==> config.mk <==
export PLATFORM = asap7
export DESIGN_NAME = control_sequencer
export DESIGN_NICKNAME = d
export VERILOG_FILES = /design/src/rtl/cpu_ctrl_pkg.sv /design/src/rtl/control_sequencer_step_decoder.sv /design/src/rtl/control_sequencer.sv
export SDC_FILE = /design/constraint.sdc
export NUM_CORES = 1
export LEC_CHECK = 0
export ABC_AREA = 1
export BUFFER_PORTS_ARGS = -buffer_cell BUFx2_ASAP7_75t_R
export CAP_MARGIN = 20
export CORE_AREA = 2 2 8 8.2
export CORNER = BC
export CTS_BUF_LIST = BUFx4_ASAP7_75t_R BUFx8_ASAP7_75t_R
export CTS_CLUSTER_DIAMETER = 8
export CTS_CLUSTER_SIZE = 24
export DETAILED_ROUTE_END_ITERATION = 10
export DIE_AREA = 0 0 10 10.2
export GPL_ROUTABILITY_DRIVEN = 0
export GPL_TIMING_DRIVEN = 0
export PLACE_DENSITY = 0.83
export SYNTH_ARGS = -nofsm -noshare
export SYNTH_HDL_FRONTEND = slang
export SYNTH_SLANG_ARGS = --single-unit
==> constraint.sdc <==
# times in ps, capacitances in fF
create_clock -name clock -period 170 [get_ports clock]
set_clock_uncertainty 5 [all_clocks]
set_input_delay 8.5 -clock clock [delete_from_list [all_inputs] [get_ports clock]]
set_output_delay 8.5 -clock clock [all_outputs]
set_load 5 [all_outputs]
==> src/rtl/cpu_ctrl_pkg.sv <==
// ============================================================================
// Module   : cpu_ctrl_pkg
// Brief    : Opcodes, step encodings, ALU codes and strobe bundle for the
//            hardwired control sequencer.
// Revision : 1.0 - initial release
// ============================================================================
`default_nettype none

package cpu_ctrl_pkg;

    localparam logic [4:0] OP_LD   = 5'b00000;
    localparam logic [4:0] OP_LDI  = 5'b00001;
    localparam logic [4:0] OP_ST   = 5'b00010;
    localparam logic [4:0] OP_ADD  = 5'b00011;
    localparam logic [4:0] OP_SUB  = 5'b00100;
    localparam logic [4:0] OP_AND  = 5'b00101;
    localparam logic [4:0] OP_OR   = 5'b00110;
    localparam logic [4:0] OP_BR   = 5'b10011;
    localparam logic [4:0] OP_NOP  = 5'b11010;
    localparam logic [4:0] OP_HALT = 5'b11011;

    localparam logic [3:0] ALU_PASS = 4'd0;
    localparam logic [3:0] ALU_ADD  = 4'd1;
    localparam logic [3:0] ALU_SUB  = 4'd2;
    localparam logic [3:0] ALU_AND  = 4'd3;
    localparam logic [3:0] ALU_OR   = 4'd4;

    typedef enum logic [3:0] {
        S_T0   = 4'h0, S_T1 = 4'h1, S_T2 = 4'h2, S_T3 = 4'h3,
        S_T4   = 4'h4, S_T5 = 4'h5, S_T6 = 4'h6, S_T7 = 4'h7,
        S_HALT = 4'hE,
        S_RST  = 4'hF
    } state_t;

    typedef enum logic [2:0] {
        CL_ALU, CL_LDI, CL_LD, CL_ST, CL_BR, CL_NOP, CL_HALT
    } op_class_t;

    typedef struct packed {
        logic pc_out;   logic pc_in;    logic inc_pc;   logic mar_in;
        logic mdr_in;   logic mdr_out;  logic read;     logic write;
        logic ir_in;    logic y_in;     logic zlow_in;  logic zlow_out;
        logic gra;      logic grb;      logic grc;      logic r_in;
        logic r_out;    logic ba_out;   logic csign_out; logic con_in;
    } strobes_t;

    // Unlisted opcodes fall into the nop class.
    function automatic op_class_t op_class(input logic [4:0] op);
        case (op)
            OP_ADD, OP_SUB, OP_AND, OP_OR: return CL_ALU;
            OP_LDI:  return CL_LDI;
            OP_LD:   return CL_LD;
            OP_ST:   return CL_ST;
            OP_BR:   return CL_BR;
            OP_HALT: return CL_HALT;
            default: return CL_NOP;
        endcase
    endfunction

    function automatic state_t last_step(input op_class_t cl);
        case (cl)
            CL_ALU, CL_LDI: return S_T5;
            CL_LD, CL_ST:   return S_T7;
            CL_BR:          return S_T6;
            default:        return S_T3;
        endcase
    endfunction

    function automatic logic [3:0] alu_code(input logic [4:0] op);
        case (op)
            OP_ADD:  return ALU_ADD;
            OP_SUB:  return ALU_SUB;
            OP_AND:  return ALU_AND;
            OP_OR:   return ALU_OR;
            default: return ALU_PASS;
        endcase
    endfunction

endpackage

`default_nettype wire

==> src/rtl/control_sequencer_step_decoder.sv <==
// ============================================================================
// Module   : step_decoder
// Brief    : Combinational decode of (step, opcode, CONFF) into strobe bundle.
// Revision : 1.0 - initial release
// ============================================================================
`default_nettype none

module step_decoder
    import cpu_ctrl_pkg::*;
#(
    parameter int OPW  = 5,
    parameter int ALUW = 4
) (
    input  state_t          state,
    input  logic [OPW-1:0]  opcode,
    input  logic            conff,
    output strobes_t        strobes,
    output logic [ALUW-1:0] alu_op
);

    op_class_t w_class;
    assign w_class = op_class(5'(opcode));

    always_comb begin
        strobes = '0;
        alu_op  = '0;
        case (state)
            S_T0: begin
                strobes.pc_out  = 1'b1; strobes.mar_in = 1'b1;
                strobes.inc_pc  = 1'b1; strobes.zlow_in = 1'b1;
            end
            S_T1: begin
                strobes.zlow_out = 1'b1; strobes.pc_in  = 1'b1;
                strobes.read     = 1'b1; strobes.mdr_in = 1'b1;
            end
            S_T2: begin
                strobes.mdr_out = 1'b1; strobes.ir_in = 1'b1;
            end
            S_T3: begin
                case (w_class)
                    CL_ALU: begin
                        strobes.grb = 1'b1; strobes.r_out = 1'b1; strobes.y_in = 1'b1;
                    end
                    CL_LDI, CL_LD, CL_ST: begin
                        strobes.grb = 1'b1; strobes.ba_out = 1'b1; strobes.y_in = 1'b1;
                    end
                    CL_BR: begin
                        strobes.gra = 1'b1; strobes.r_out = 1'b1; strobes.con_in = 1'b1;
                    end
                    default: ;
                endcase
            end
            S_T4: begin
                case (w_class)
                    CL_ALU: begin
                        strobes.grc = 1'b1; strobes.r_out = 1'b1; strobes.zlow_in = 1'b1;
                        alu_op = ALUW'(alu_code(5'(opcode)));
                    end
                    CL_LDI, CL_LD, CL_ST: begin
                        strobes.csign_out = 1'b1; strobes.zlow_in = 1'b1;
                        alu_op = ALUW'(ALU_ADD);
                    end
                    CL_BR: begin
                        strobes.pc_out = 1'b1; strobes.y_in = 1'b1;
                    end
                    default: ;
                endcase
            end
            S_T5: begin
                case (w_class)
                    CL_ALU, CL_LDI: begin
                        strobes.zlow_out = 1'b1; strobes.gra = 1'b1; strobes.r_in = 1'b1;
                    end
                    CL_LD, CL_ST: begin
                        strobes.zlow_out = 1'b1; strobes.mar_in = 1'b1;
                    end
                    CL_BR: begin
                        strobes.csign_out = 1'b1; strobes.zlow_in = 1'b1;
                        alu_op = ALUW'(ALU_ADD);
                    end
                    default: ;
                endcase
            end
            S_T6: begin
                case (w_class)
                    CL_LD: begin
                        strobes.read = 1'b1; strobes.mdr_in = 1'b1;
                    end
                    CL_ST: begin
                        strobes.gra = 1'b1; strobes.r_out = 1'b1; strobes.mdr_in = 1'b1;
                    end
                    CL_BR: begin
                        strobes.zlow_out = 1'b1; strobes.pc_in = conff;
                    end
                    default: ;
                endcase
            end
            S_T7: begin
                case (w_class)
                    CL_LD: begin
                        strobes.mdr_out = 1'b1; strobes.gra = 1'b1; strobes.r_in = 1'b1;
                    end
                    CL_ST:   strobes.write = 1'b1;
                    default: ;
                endcase
            end
            default: ;
        endcase
    end

endmodule

`default_nettype wire

==> src/rtl/control_sequencer.sv <==
// ============================================================================
// Module   : control_sequencer
// Brief    : Hardwired control unit: fetch T0-T2, execute T3-T7, halt/pause.
//            Define MEM_WAIT_EN to stretch memory steps until mem_ready.
// Revision : 1.0 - initial release
// ============================================================================
`default_nettype none

module control_sequencer
    import cpu_ctrl_pkg::*;
#(
    parameter int OPW  = 5,
    parameter int ALUW = 4
) (
    input  logic            clock,
    input  logic            clear,
    input  logic [31:0]     IR,
    input  logic            CONFF,
    input  logic            stop,
    input  logic            mem_ready,
    output logic            PCout, PCin, IncPC, MARin, MDRin, MDRout,
    output logic            Read, Write, IRin, Yin, Zlowin, Zlowout,
    output logic            Gra, Grb, Grc, Rin, Rout, BAout, Csignout, CONin,
    output logic [ALUW-1:0] ALUop,
    output logic            run
);

    state_t          r_state;
    logic            r_paused;
    logic [OPW-1:0]  w_opcode;
    op_class_t       w_class;
    state_t          w_last_step;
    logic            w_hold;
    logic            w_active;
    strobes_t        w_strobes;
    logic [ALUW-1:0] w_alu_op;
    logic            w_unused;

    assign w_opcode    = IR[31 -: OPW];
    assign w_class     = op_class(5'(w_opcode));
    assign w_last_step = last_step(w_class);
    assign w_unused    = ^{IR[31-OPW:0], mem_ready};

`ifdef MEM_WAIT_EN
    assign w_hold = !mem_ready && ((r_state == S_T1) ||
                                   (r_state == S_T6 && w_class == CL_LD) ||
                                   (r_state == S_T7 && w_class == CL_ST));
`else
    assign w_hold = 1'b0;
`endif

    // A pause is T0 with r_paused set; stop is only sampled when an instruction retires.
    always_ff @(posedge clock or negedge clear) begin
        if (!clear) begin
            r_state  <= S_RST;
            r_paused <= 1'b0;
        end else begin
            case (r_state)
                S_RST: begin
                    r_state  <= S_T0;
                    r_paused <= 1'b0;
                end
                S_HALT: r_state <= S_HALT;
                S_T0: begin
                    if (r_paused) begin
                        if (!stop) r_paused <= 1'b0;
                    end else begin
                        r_state <= S_T1;
                    end
                end
                S_T1, S_T2, S_T3, S_T4, S_T5, S_T6, S_T7: begin
                    if (!w_hold) begin
                        if (r_state == S_T3 && w_class == CL_HALT) begin
                            r_state <= S_HALT;
                        end else if (r_state >= w_last_step) begin
                            r_state  <= S_T0;
                            r_paused <= stop;
                        end else begin
                            r_state <= state_t'(r_state + 4'd1);
                        end
                    end
                end
                default: begin
                    r_state  <= S_T0;
                    r_paused <= 1'b0;
                end
            endcase
        end
    end

    step_decoder #(
        .OPW  (OPW),
        .ALUW (ALUW)
    ) u_step_decoder (
        .state   (r_state),
        .opcode  (w_opcode),
        .conff   (CONFF),
        .strobes (w_strobes),
        .alu_op  (w_alu_op)
    );

    assign w_active = !r_paused && (r_state <= S_T7);
    assign run      = w_active;

    assign PCout    = w_active & w_strobes.pc_out;
    assign PCin     = w_active & w_strobes.pc_in;
    assign IncPC    = w_active & w_strobes.inc_pc;
    assign MARin    = w_active & w_strobes.mar_in;
    assign MDRin    = w_active & w_strobes.mdr_in;
    assign MDRout   = w_active & w_strobes.mdr_out;
    assign Read     = w_active & w_strobes.read;
    assign Write    = w_active & w_strobes.write;
    assign IRin     = w_active & w_strobes.ir_in;
    assign Yin      = w_active & w_strobes.y_in;
    assign Zlowin   = w_active & w_strobes.zlow_in;
    assign Zlowout  = w_active & w_strobes.zlow_out;
    assign Gra      = w_active & w_strobes.gra;
    assign Grb      = w_active & w_strobes.grb;
    assign Grc      = w_active & w_strobes.grc;
    assign Rin      = w_active & w_strobes.r_in;
    assign Rout     = w_active & w_strobes.r_out;
    assign BAout    = w_active & w_strobes.ba_out;
    assign Csignout = w_active & w_strobes.csign_out;
    assign CONin    = w_active & w_strobes.con_in;
    assign ALUop    = w_active ? w_alu_op : '0;

endmodule

`default_nettype wire
# After elaboration in Yosys (flattened, before gate mapping)

Memories as Yosys holds them, arrays and structs flattened.
Index checks and enable logic that the tools add are counted.

Register bits: 5
Bits in latches: 0
RAM bits: 0
ROM bits: 192
Input port bits: 37
Output and inout bits: 25
Word-level logic and storage cells: 112
Memories: 2

$add $sub $neg: 1
Multipliers: 0
Div/mod/pow operators: 0
Order comparisons: 2
Equal/unequal tests: 24
Shifts and indexed selects: 0
Muxes and demuxes: 45
Bitwise logic cells: 21
Reductions and logical operators: 15

Memory list:

| memory          | depth | width | read ports | clocked after memory_dff | wr ports | RTL line           | text |
|---|---|---|---|---|---|---|---|
| (no name shown) | 32    | 3     | 1          | 0                        | 0        | cpu_ctrl_pkg.sv:49 | `case (op)` |
| (no name shown) | 32    | 3     | 1          | 0                        | 0        | cpu_ctrl_pkg.sv:49 |  |

Operators by type and width:

| kind                                          | count |
|---|---|
| 2-to-1 mux 1 bit                              | 22 |
| bitwise AND 1 bit                             | 20 |
| case mux 1 bit (2 select lines)               | 9 |
| == test 4 x 3 -> 1 bit, second input constant | 4 |
| 2-to-1 mux 4 bit                              | 4 |
| case mux 4 bit (2 select lines)               | 2 |
| == test 5 x 3 -> 1 bit, second input constant | 3 |
| == test 3 x 2 -> 1 bit, second input constant | 4 |
| case mux 1 bit (3 select lines)               | 4 |
| case mux 3 bit (4 select lines)               | 1 |
| case mux 4 bit (3 select lines)               | 1 |
| OR reduction 2 bit                            | 5 |
| == test 3 bit, second input constant          | 3 |
| case mux 3 bit (3 select lines)               | 1 |
| == test 4 x 2 -> 1 bit, second input constant | 2 |
| OR reduction 7 bit                            | 1 |
| == test 3 x 1 -> 1 bit, second input constant | 2 |
| zero test 3 bit                               | 2 |
| != test 2 bit, second input constant          | 3 |
| == test 5 x 2 -> 1 bit, second input constant | 1 |
| adder 4 x 1 -> 4 bit, second input constant   | 1 |
| == test 4 x 1 -> 1 bit, second input constant | 1 |
| == test 4 bit, second input constant          | 1 |
| greater-or-equal comparator 4 bit             | 1 |
| other kinds (9)                               | 10 |

# Logic depth before layout (Yosys ltp)

Gate-level depths: netlist (run 1).
An unclocked memory read counts as a cell.

Depth after elaboration: 8
Mapped depth: 12
Gate-level depth less buffers: 10

# Hierarchy

A second synthesis (run 1) with hierarchy kept.

Cell total of the unflattened synthesis: 179
Area total of the unflattened synthesis: 17.802 um^2

Modules (own cells, without submodules):

| module            | times used | cells each | area an instance (um^2) | sequential area each (um^2) |
|---|---|---|---|---|
| control_sequencer | 1          | 90         | 9.594                   | 1.895 |
| step_decoder      | 1          | 89         | 8.209                   | 0.000 |

# Worst setup path before layout (run 1)

OpenSTA, ideal clock, no wires.

Kind: register -> register
Start: reg r_state[0]
End: reg r_paused
Library setup time: 14.9 ps
Data arrival time: 168.1 ps
Required time: 150.1 ps
Path slack: -18.0 ps
Stages on the path, launching flop included: 10
Path buffers: 1
Period minus slack after synthesis: 188.0 ps
Cell sequence: DFFASRHQNx1 -> NOR2x1 -> AND2x2 -> NAND2x1 -> INVx1 -> AO21x1 -> BUFx6f -> INVx3 -> NAND3x2 -> NAND2x2

Longest elaborated chain between the ends: 4
Elaborated cells on any way between the ends: 17
Classes of those cells: order compare (1); eq/ne (10); mux (1); bitwise (1); reduce/logical (4)

RTL lines:

| what                                                           | RTL line                                         | text |
|---|---|---|
| start, declared                                                | control_sequencer.sv:28                          | `state_t r_state;` |
| start signal, assigned                                         | control_sequencer.sv:79                          | `r_state <= state_t'(r_state + 4'd1);` |
| == test 4 x 2 -> 1 bit (tied with other cells)                 | control_sequencer.sv:58, control_sequencer.sv:73 |  |
| OR reduction 7 bit / logical AND 1 bit (equally long branches) | control_sequencer.sv:58, control_sequencer.sv:73 |  |
| != test 2 bit (no source line)                                 | --                                               |  |
| AND reduction 3 bit (no source line)                           | --                                               |  |
| end signal, assigned                                           | control_sequencer.sv:77                          | `r_paused <= stop;` |
| end, declared                                                  | control_sequencer.sv:29                          | `logic r_paused;` |

Parallel ways exist; a longest one is shown, timed or not.
A chain may end at the register's enable or synchronous reset.

# Final worst setup path (run 1)

Start: reg r_state[0]
End: out ALUop[0]

Longest elaborated chain between the ends: 3
Elaborated cells on any way between the ends: 6
Classes of those cells: order compare (1); eq/ne (2); mux (2); reduce/logical (1)

RTL lines:

| what                                                                          | RTL line                                                       | text |
|---|---|---|
| <= comparator 4 x 3 -> 1 bit / == test 4 x 3 -> 1 bit (equally long branches) | control_sequencer.sv:102, control_sequencer_step_decoder.sv:27 |  |
| logical AND 1 bit / case mux 4 bit (2 select lines) (equally long branches)   | control_sequencer.sv:102, control_sequencer_step_decoder.sv:27 |  |
| 2-to-1 mux 4 bit (*)                                                          | control_sequencer.sv:125                                       | `assign ALUop = w_active ? w_alu_op : '0;` |
| end, declared                                                                 | control_sequencer.sv:24                                        | `output logic [ALUW-1:0] ALUop,` |

Every way passes the cells marked *; elsewhere a longest branch is shown, timed or not.

==> key figures, run 1 <==
Status
  – Status: complete, but fails checks
  – Failing checks: negative setup slack

STA
  – Fmax: 4670 MHz
  – Pins Over Slew Limit: 0
  – Final WS setup: -44.1 ps
  – Setup violators final: 28
  – Fin. Hold Viols: 0
  – Fin crit period: 214 ps
  – WHS: between 3 and 4 ps
  – RSZ-0062 raised after global routing: true
  – Final Cycle Share: 1.26
  – Slew HR: 0.861
  – Worst slew pin tran: 44.6 ps

Worst hold path
  – Hold WC Path Type: in -> async

Synthesis
  – #FFs+latches synth: 5
  – Synth area leaders: DFFASRHQNx1, AOI21x1, AND3x1
  – Asr flop ratio synth: 1.00
  – Synth Warn #: 1
  – Synth top cells by count: INVx1, AND3x1, NOR2x1, AND2x2, AOI21x1
  – Cell Area, Synth: 14.5 um2
  – Cell taking the most area after synthesis: DFFASRHQNx1
  – Top-count cell post-synth: INVx1
  – Synth top area share: 0.130
  – Post-synthesis sequential area ratio: 0.130
  – Cell variety after synth: 33
  – Avg Cell Area, Syn: 0.107 um2
  – Top_reg_cell synth: DFFASRHQNx1
  – Synth Instances: around 140

Die
  – Core box area: 35.3 um2
  – Die ar.: 102 um2
  – Die W: 10 um
  – Num rows: 22
  – Ports: 62
  – Initial core utilization: 0.412
  – DIE HEIGHT: roughly 10 um

Final layout
  – Layout Utilization: 0.689
  – Post-route insts no fill: 253
  – # fillers: 119
  – Ratio of cells with drive above 1 in the final layout: 0.622
  – ANT cells: 0
  – Nets: 247
  – Syn-to-layout area delta: 67.3%

Route
  – Initial DRC Count: 10
  – DR WL M4: 66 um
  – Vias/cell: 6.36
  – Final WL: 521 um
  – DR pass1 iterations: 2
  – DR vias: 1608
  – M3 wire len: around 260 um
  – Drt wl/cell: ~2.1 um
  – Residual DRC: 0
  – ANT nets after route: 0
  – M2 WL: roughly 170 um

Setup path
  – R2R setup slack: -34 ps
  – FF-to-FF Start: r_state[0]
  – CP Data Required Time: around 160 ps
  – CP startpoint kind: flop
  – Nature of the critical path endpoint: output port
  – Critical Path AT: about 200 ps
  – CP max FO: 3
  – R2R depth: 10
  – R2r endpoint: r_state[0]
  – CP Class: reg -> out

Pwr
  – P_sw: 0.000488 W
  – Clk pwr share: 0.074
  – Comb power frac: 0.853
  – Pwr Density: 43700 mW/mm2
  – Internal power: 0.000575 W
  – Max IR drop VDD: 14700 uV
  – Seq pwr share: 0.073
  – Pleak: 18.4 nW
  – Sw frac: 0.459
  – Power, Total: 0.00106 W

Clock tree
  – Root buf cell: BUFx4
  – CTS max path bufs: 2
  – CTS tree: built
  – Worst-skew pair later-pin latency: 35 ps
  – # clock sinks: 5
  – CTS Buf Count: 3
  – H-tree Lvls: 1
  – Clk slew on worst S/H paths: approximately 10 ps

Placed design
  – IO Port Bufs: 29
  – Placement Setup Slack: -38.7 ps
  – Post-Place Cells: about 210
  – Post-DP HPWL: around 280 um

Global routing
  – Vias in the first global route: 1391
  – Grt ovf: 0
  – Pin count of the biggest net entering global routing: 11
  – GR Util All Layers: 0.0556
  – First-pass GRT wire length: 723 um

Job
  – Max-cap violations: 0
==> critical path, stage by stage (launching register included) <==
cell and delay (ps):
DFFASRHQNx1 47, BUFx3 19, AND2x4 15, AND3x4 21, AO21x2 21, OA211x2 27, BUFx6f 15
==> metrics by stage <==
step / setup TNS (ps) / cell area, um2
finish: -881 / 24.3
global placement: -459 / 18.3
global route: -966 / 24.3
CTS: -606 / 23.1
floorplan: -35.8 / 14.9
detailed placement: -471 / 18.3
==> worst max path at each step <==
| stage | cells after the start | to | startpoint | slack, ps |
|---|---|---|---|---|
| 2_1_floorplan | 9 | r_paused | r_state[0] | -11 |
| 3_3_place_gp | 10 | ALUop[0] | IR[28] | -39 |
| 3_5_place_dp | 10 | ALUop[0] | IR[28] | -39 |
| 4_1_cts | 6 | ALUop[0] | r_state[0] | -39 |
| 5_1_grt | 6 | ALUop[0] | r_state[0] | -47 |
| 6_report | 6 | ALUop[0] | r_state[0] | -44 |
==> power groups by stage <==
stage / clock [W] / sequential, W / combinational (W)
floorplan: 0 / 0.0000831 / 0.000468
detailed placement: 0 / 0.0000856 / 0.000565
CTS: 0.0000750 / 0.0000759 / 0.000784
global route: 0.0000804 / 0.0000789 / 0.000929
finish: 0.0000786 / 0.0000782 / 0.000907
global placement: 0 / 0.0000850 / 0.000563
==> placed cells by master, fill, tap and decap left out, types with 6 or more instances in the layout <==
cell	count
AND2x4	8
AND3x1	10
AO21x1	6
AOI21x1	11
BUFx2	11
BUFx3	39
BUFx6f	21
INVx1	11
NOR2x1	10
NOR2x2	6
OAI21x1	8
==> cell families (layout without fill, tap and decap cells) <==
kind of cell / Yosys count / after routing / synth area share
xor gates and xnor gates: 1 / 1 / 0.0110
and+or+nand+nor: 62 / 62 / 0.451
buffers and inverters: 30 / 99 / 0.132
DFF: 5 / 5 / 0.130
AOI/OAI and AO/OA: 36 / 36 / 0.269
other: 2 / 6 / 0.00602
==> timing repair <==
| item | in CTS | in global routing |
|---|---|---|
| setup buffers | 25 | 9 |
| endpoints found under the hold margin | 5 | 0 |
| cloned | 0 | 0 |
| setup endpoints to repair | 27 | 28 |
| pin swaps | 7 | 11 |
| hold buffers | 3 | 0 |
| gates resized for setup | 66 | 14 |
==> metal layers <==
metal	track usage	part of all wire	up-vias
M7	0	0	-
M6	0	0	0
M5	0.0172	0.052	0
M4	0.0155	0.13	34
M3	0.125	0.50	150
M2	0.109	0.32	838
M1	-	-	586
==> state kept, by name, summed over array words and instances, names as in the netlist <==
| signal | flops |
|---|---|
| r_state | 4 |
| r_paused | 1 |
==> area by class of cell <==
type | instances | area (um2) | share of cell area
Buffer | 7 | 0.846 | 0.0348
Clock buffer | 4 | 0.408 | 0.0168
Inverter | 22 | 1.25 | 0.0516
Multi-Input combinational cell | 99 | 11.7 | 0.481
Sequential cell | 5 | 1.90 | 0.0779
Tap cell | 44 | 1.28 | 0.0528
Tie cell | 6 | 0.262 | 0.0108
Timing Repair Buffer | 66 | 6.66 | 0.274
Power figures use the tool's default switching activity.
==> inputs of run 2 (changes only) <==
Settings changed: CORE_AREA 2 2 8 8.2 to 2 2 7.5 7.7, DIE_AREA 0 0 10 10.2 to 0 0 9.5 9.7, PLACE_DENSITY 0.83 to 0.91.
Clock period 170 ps to 260 ps, I/O delays scaled along.
==> key figures, run 2 (synthesis gave the netlist of run 1 again) <==
Status
  – Status: finished, final reports clean

Clock tree
  – CTS max path bufs: 2
  – Worst-skew pair later-pin latency: between 30 and 40 ps
  – # clock sinks: 5
  – H-tree Lvls: 1
  – Root buf cell: BUFx4
  – CTS tree: built
  – CTS Buf Count: 3
  – Clk slew on worst S/H paths: 8 ps
  – Post-CTS Resized: 0

STA
  – Fin. Hold Viols: 0
  – Worst slew pin tran: 49.1 ps
  – Setup TNS: 0 ps
  – Final Cycle Share: 0.938
  – Slew HR: 0.846
  – Fin crit period: 244 ps
  – Pins Over Slew Limit: 0
  – Setup violators final: 0
  – Fmax: about 4100 MHz
  – RSZ-0062 raised after global routing: false

Worst hold path
  – Hold WC Path Type: in -> async

Setup path
  – Worst Path Buf+Inv: 2
  – Cell Chain, Critical Path: INVx1, NOR2x1, AND3x1, AND3x4, AND4x2, BUFx2
  – CP Class: reg -> out
  – Critical Path AT: 226 ps
  – CP Data Required Time: 242 ps
  – Crit-path slowest cell: DFFASRHQNx1
  – Crit path max-delay family: simple AND/OR/NAND/NOR gates
  – Nature of the critical path endpoint: output port
  – CP startpoint kind: flop
  – CP max FO: 5
  – Critical path's largest stage delay: around 52 ps

Final layout
  – Ratio of cells with drive above 1 in the final layout: 0.460
  – Most flops, register: r_state
  – ANT cells: 0
  – Syn-to-layout area delta: 28.1%
  – Layout Utilization: 0.639
  – Multi-input logic area: 10.6 um2
  – Largest regs: r_state: 4 flops, r_paused: 1 flops
  – FF+latch area: 1.90 um2
  – Most frequent cells in the layout: BUFx2, INVx1, AND3x1
  – Max FFs per register: 4
  – Nets: 214
  – Post-route insts no fill: 216
  – Commonest non-fill, non-tap cell in the layout: BUFx2
  – # fillers: 146

Route
  – ANT nets after route: 0
  – Final WL: 332 um
  – Residual DRC: 0
  – DR pass1 iterations: 2
  – Initial DRC Count: 27
  – Vias/cell: 5.69
  – DR vias: between 1000 and 1500
  – Drt wl/cell: around 1.5 um

Die
  – Die ar.: approximately 92 um2
  – DIE HEIGHT: 9.70 um
  – Ports: 62
  – Core box area: 29.2 um2
  – Initial core utilization: 0.498
  – Num rows: 20
  – Die W: around 9.5 um

Placed design
  – IO Port Bufs: 29
  – Post-Place Cells: 209
  – Post-DP HPWL: ~290 um

Job
  – Max-cap violations: 0

Pwr
  – Pwr Density: between 20000 and 30000 mW/mm2
  – Power, Total: 0.000466 W
  – Pleak: 11.8 nW
  – Max IR drop VDD: about 18000 uV

Global routing
  – Grt ovf: 0
  – First-pass GRT wire length: 559 um
  – GR Util All Layers: 0.0445
  – Pin count of the biggest net entering global routing: 11
  – Vias in the first global route: between 1000 and 1500
-- run 2: changes by cell type in the layout (fill, tap and decap cells not counted), moves of 4 or more --
cell / change
BUFx3: -38
BUFx2: +24
BUFx6f: -18
AND2x2: +8
AND2x4: -8
INVx1: +7
AND3x1: +4
-- run 2: power breakdown --
part	leakage (nW)	switching, W	internal [W]
clock	0.304	0.0000120	0.0000363
combinational	10.9	0.000221	0.000143
sequential	0.554	0.0000114	0.0000426
-- run 2: area by class of cell --
type	count	area share
sequential	5	0.102
tie	6	0.0141
clock buffer	4	0.0219
tap	40	0.0626
timing repair buffer	32	0.125
inverter	22	0.0572
buffer	8	0.0462
multi-input combinational	99	0.571
-- run 2: worst register-to-register path, stage by stage, from the launching register on --
cell         delay (ps)
DFFASRHQNx1          53
NOR2x1               27
AND2x2               25
NAND2x1              11
INVx1                11
AO21x1               19
BUFx6f               16
INVx3                 7
NAND3x2               9
NAND2x2               8
-- run 2: final timing paths --
check                           startpoint         end  slack, ps  cells past startpoint
max in group asynchronous            clear  r_state[3]        225                      4
min in group clock                    stop    r_paused         19                      4
worst min register to register  r_state[0]  r_state[0]         53                      1
worst max register to register  r_state[0]    r_paused         55                      9
worst max-delay path            r_state[3]    ALUop[2]         16                      6
worst min-delay path                 clear    r_paused          6                      4
-- run 2: repair_timing --
item,CTS,global route
hold endpoints to repair,5,0
setup buffers,0,0
hold buffers,3,0
-- run 2: per-stage QoR --
stage	setup slack, ps	hold WS [ps]	instance area [um2]
after floorplan	69.8	-17.8	14.7
after CTS	17.8	4.50	18.6
final	16.1	6.34	18.6
after global placement	44.7	8.76	18.0
after global routing	12.4	6.71	18.6
after detailed placement	42.8	9.15	18.0
-- run 2: layer usage --
layer	GRT usage	routed length (um)	vias up
M1	-	-	520
M3	0.0874	164	72
M5	0.0163	13	0
M2	0.0995	127	621
M4	0.0124	26	17
M7	0	0	-
M6	0	0	0
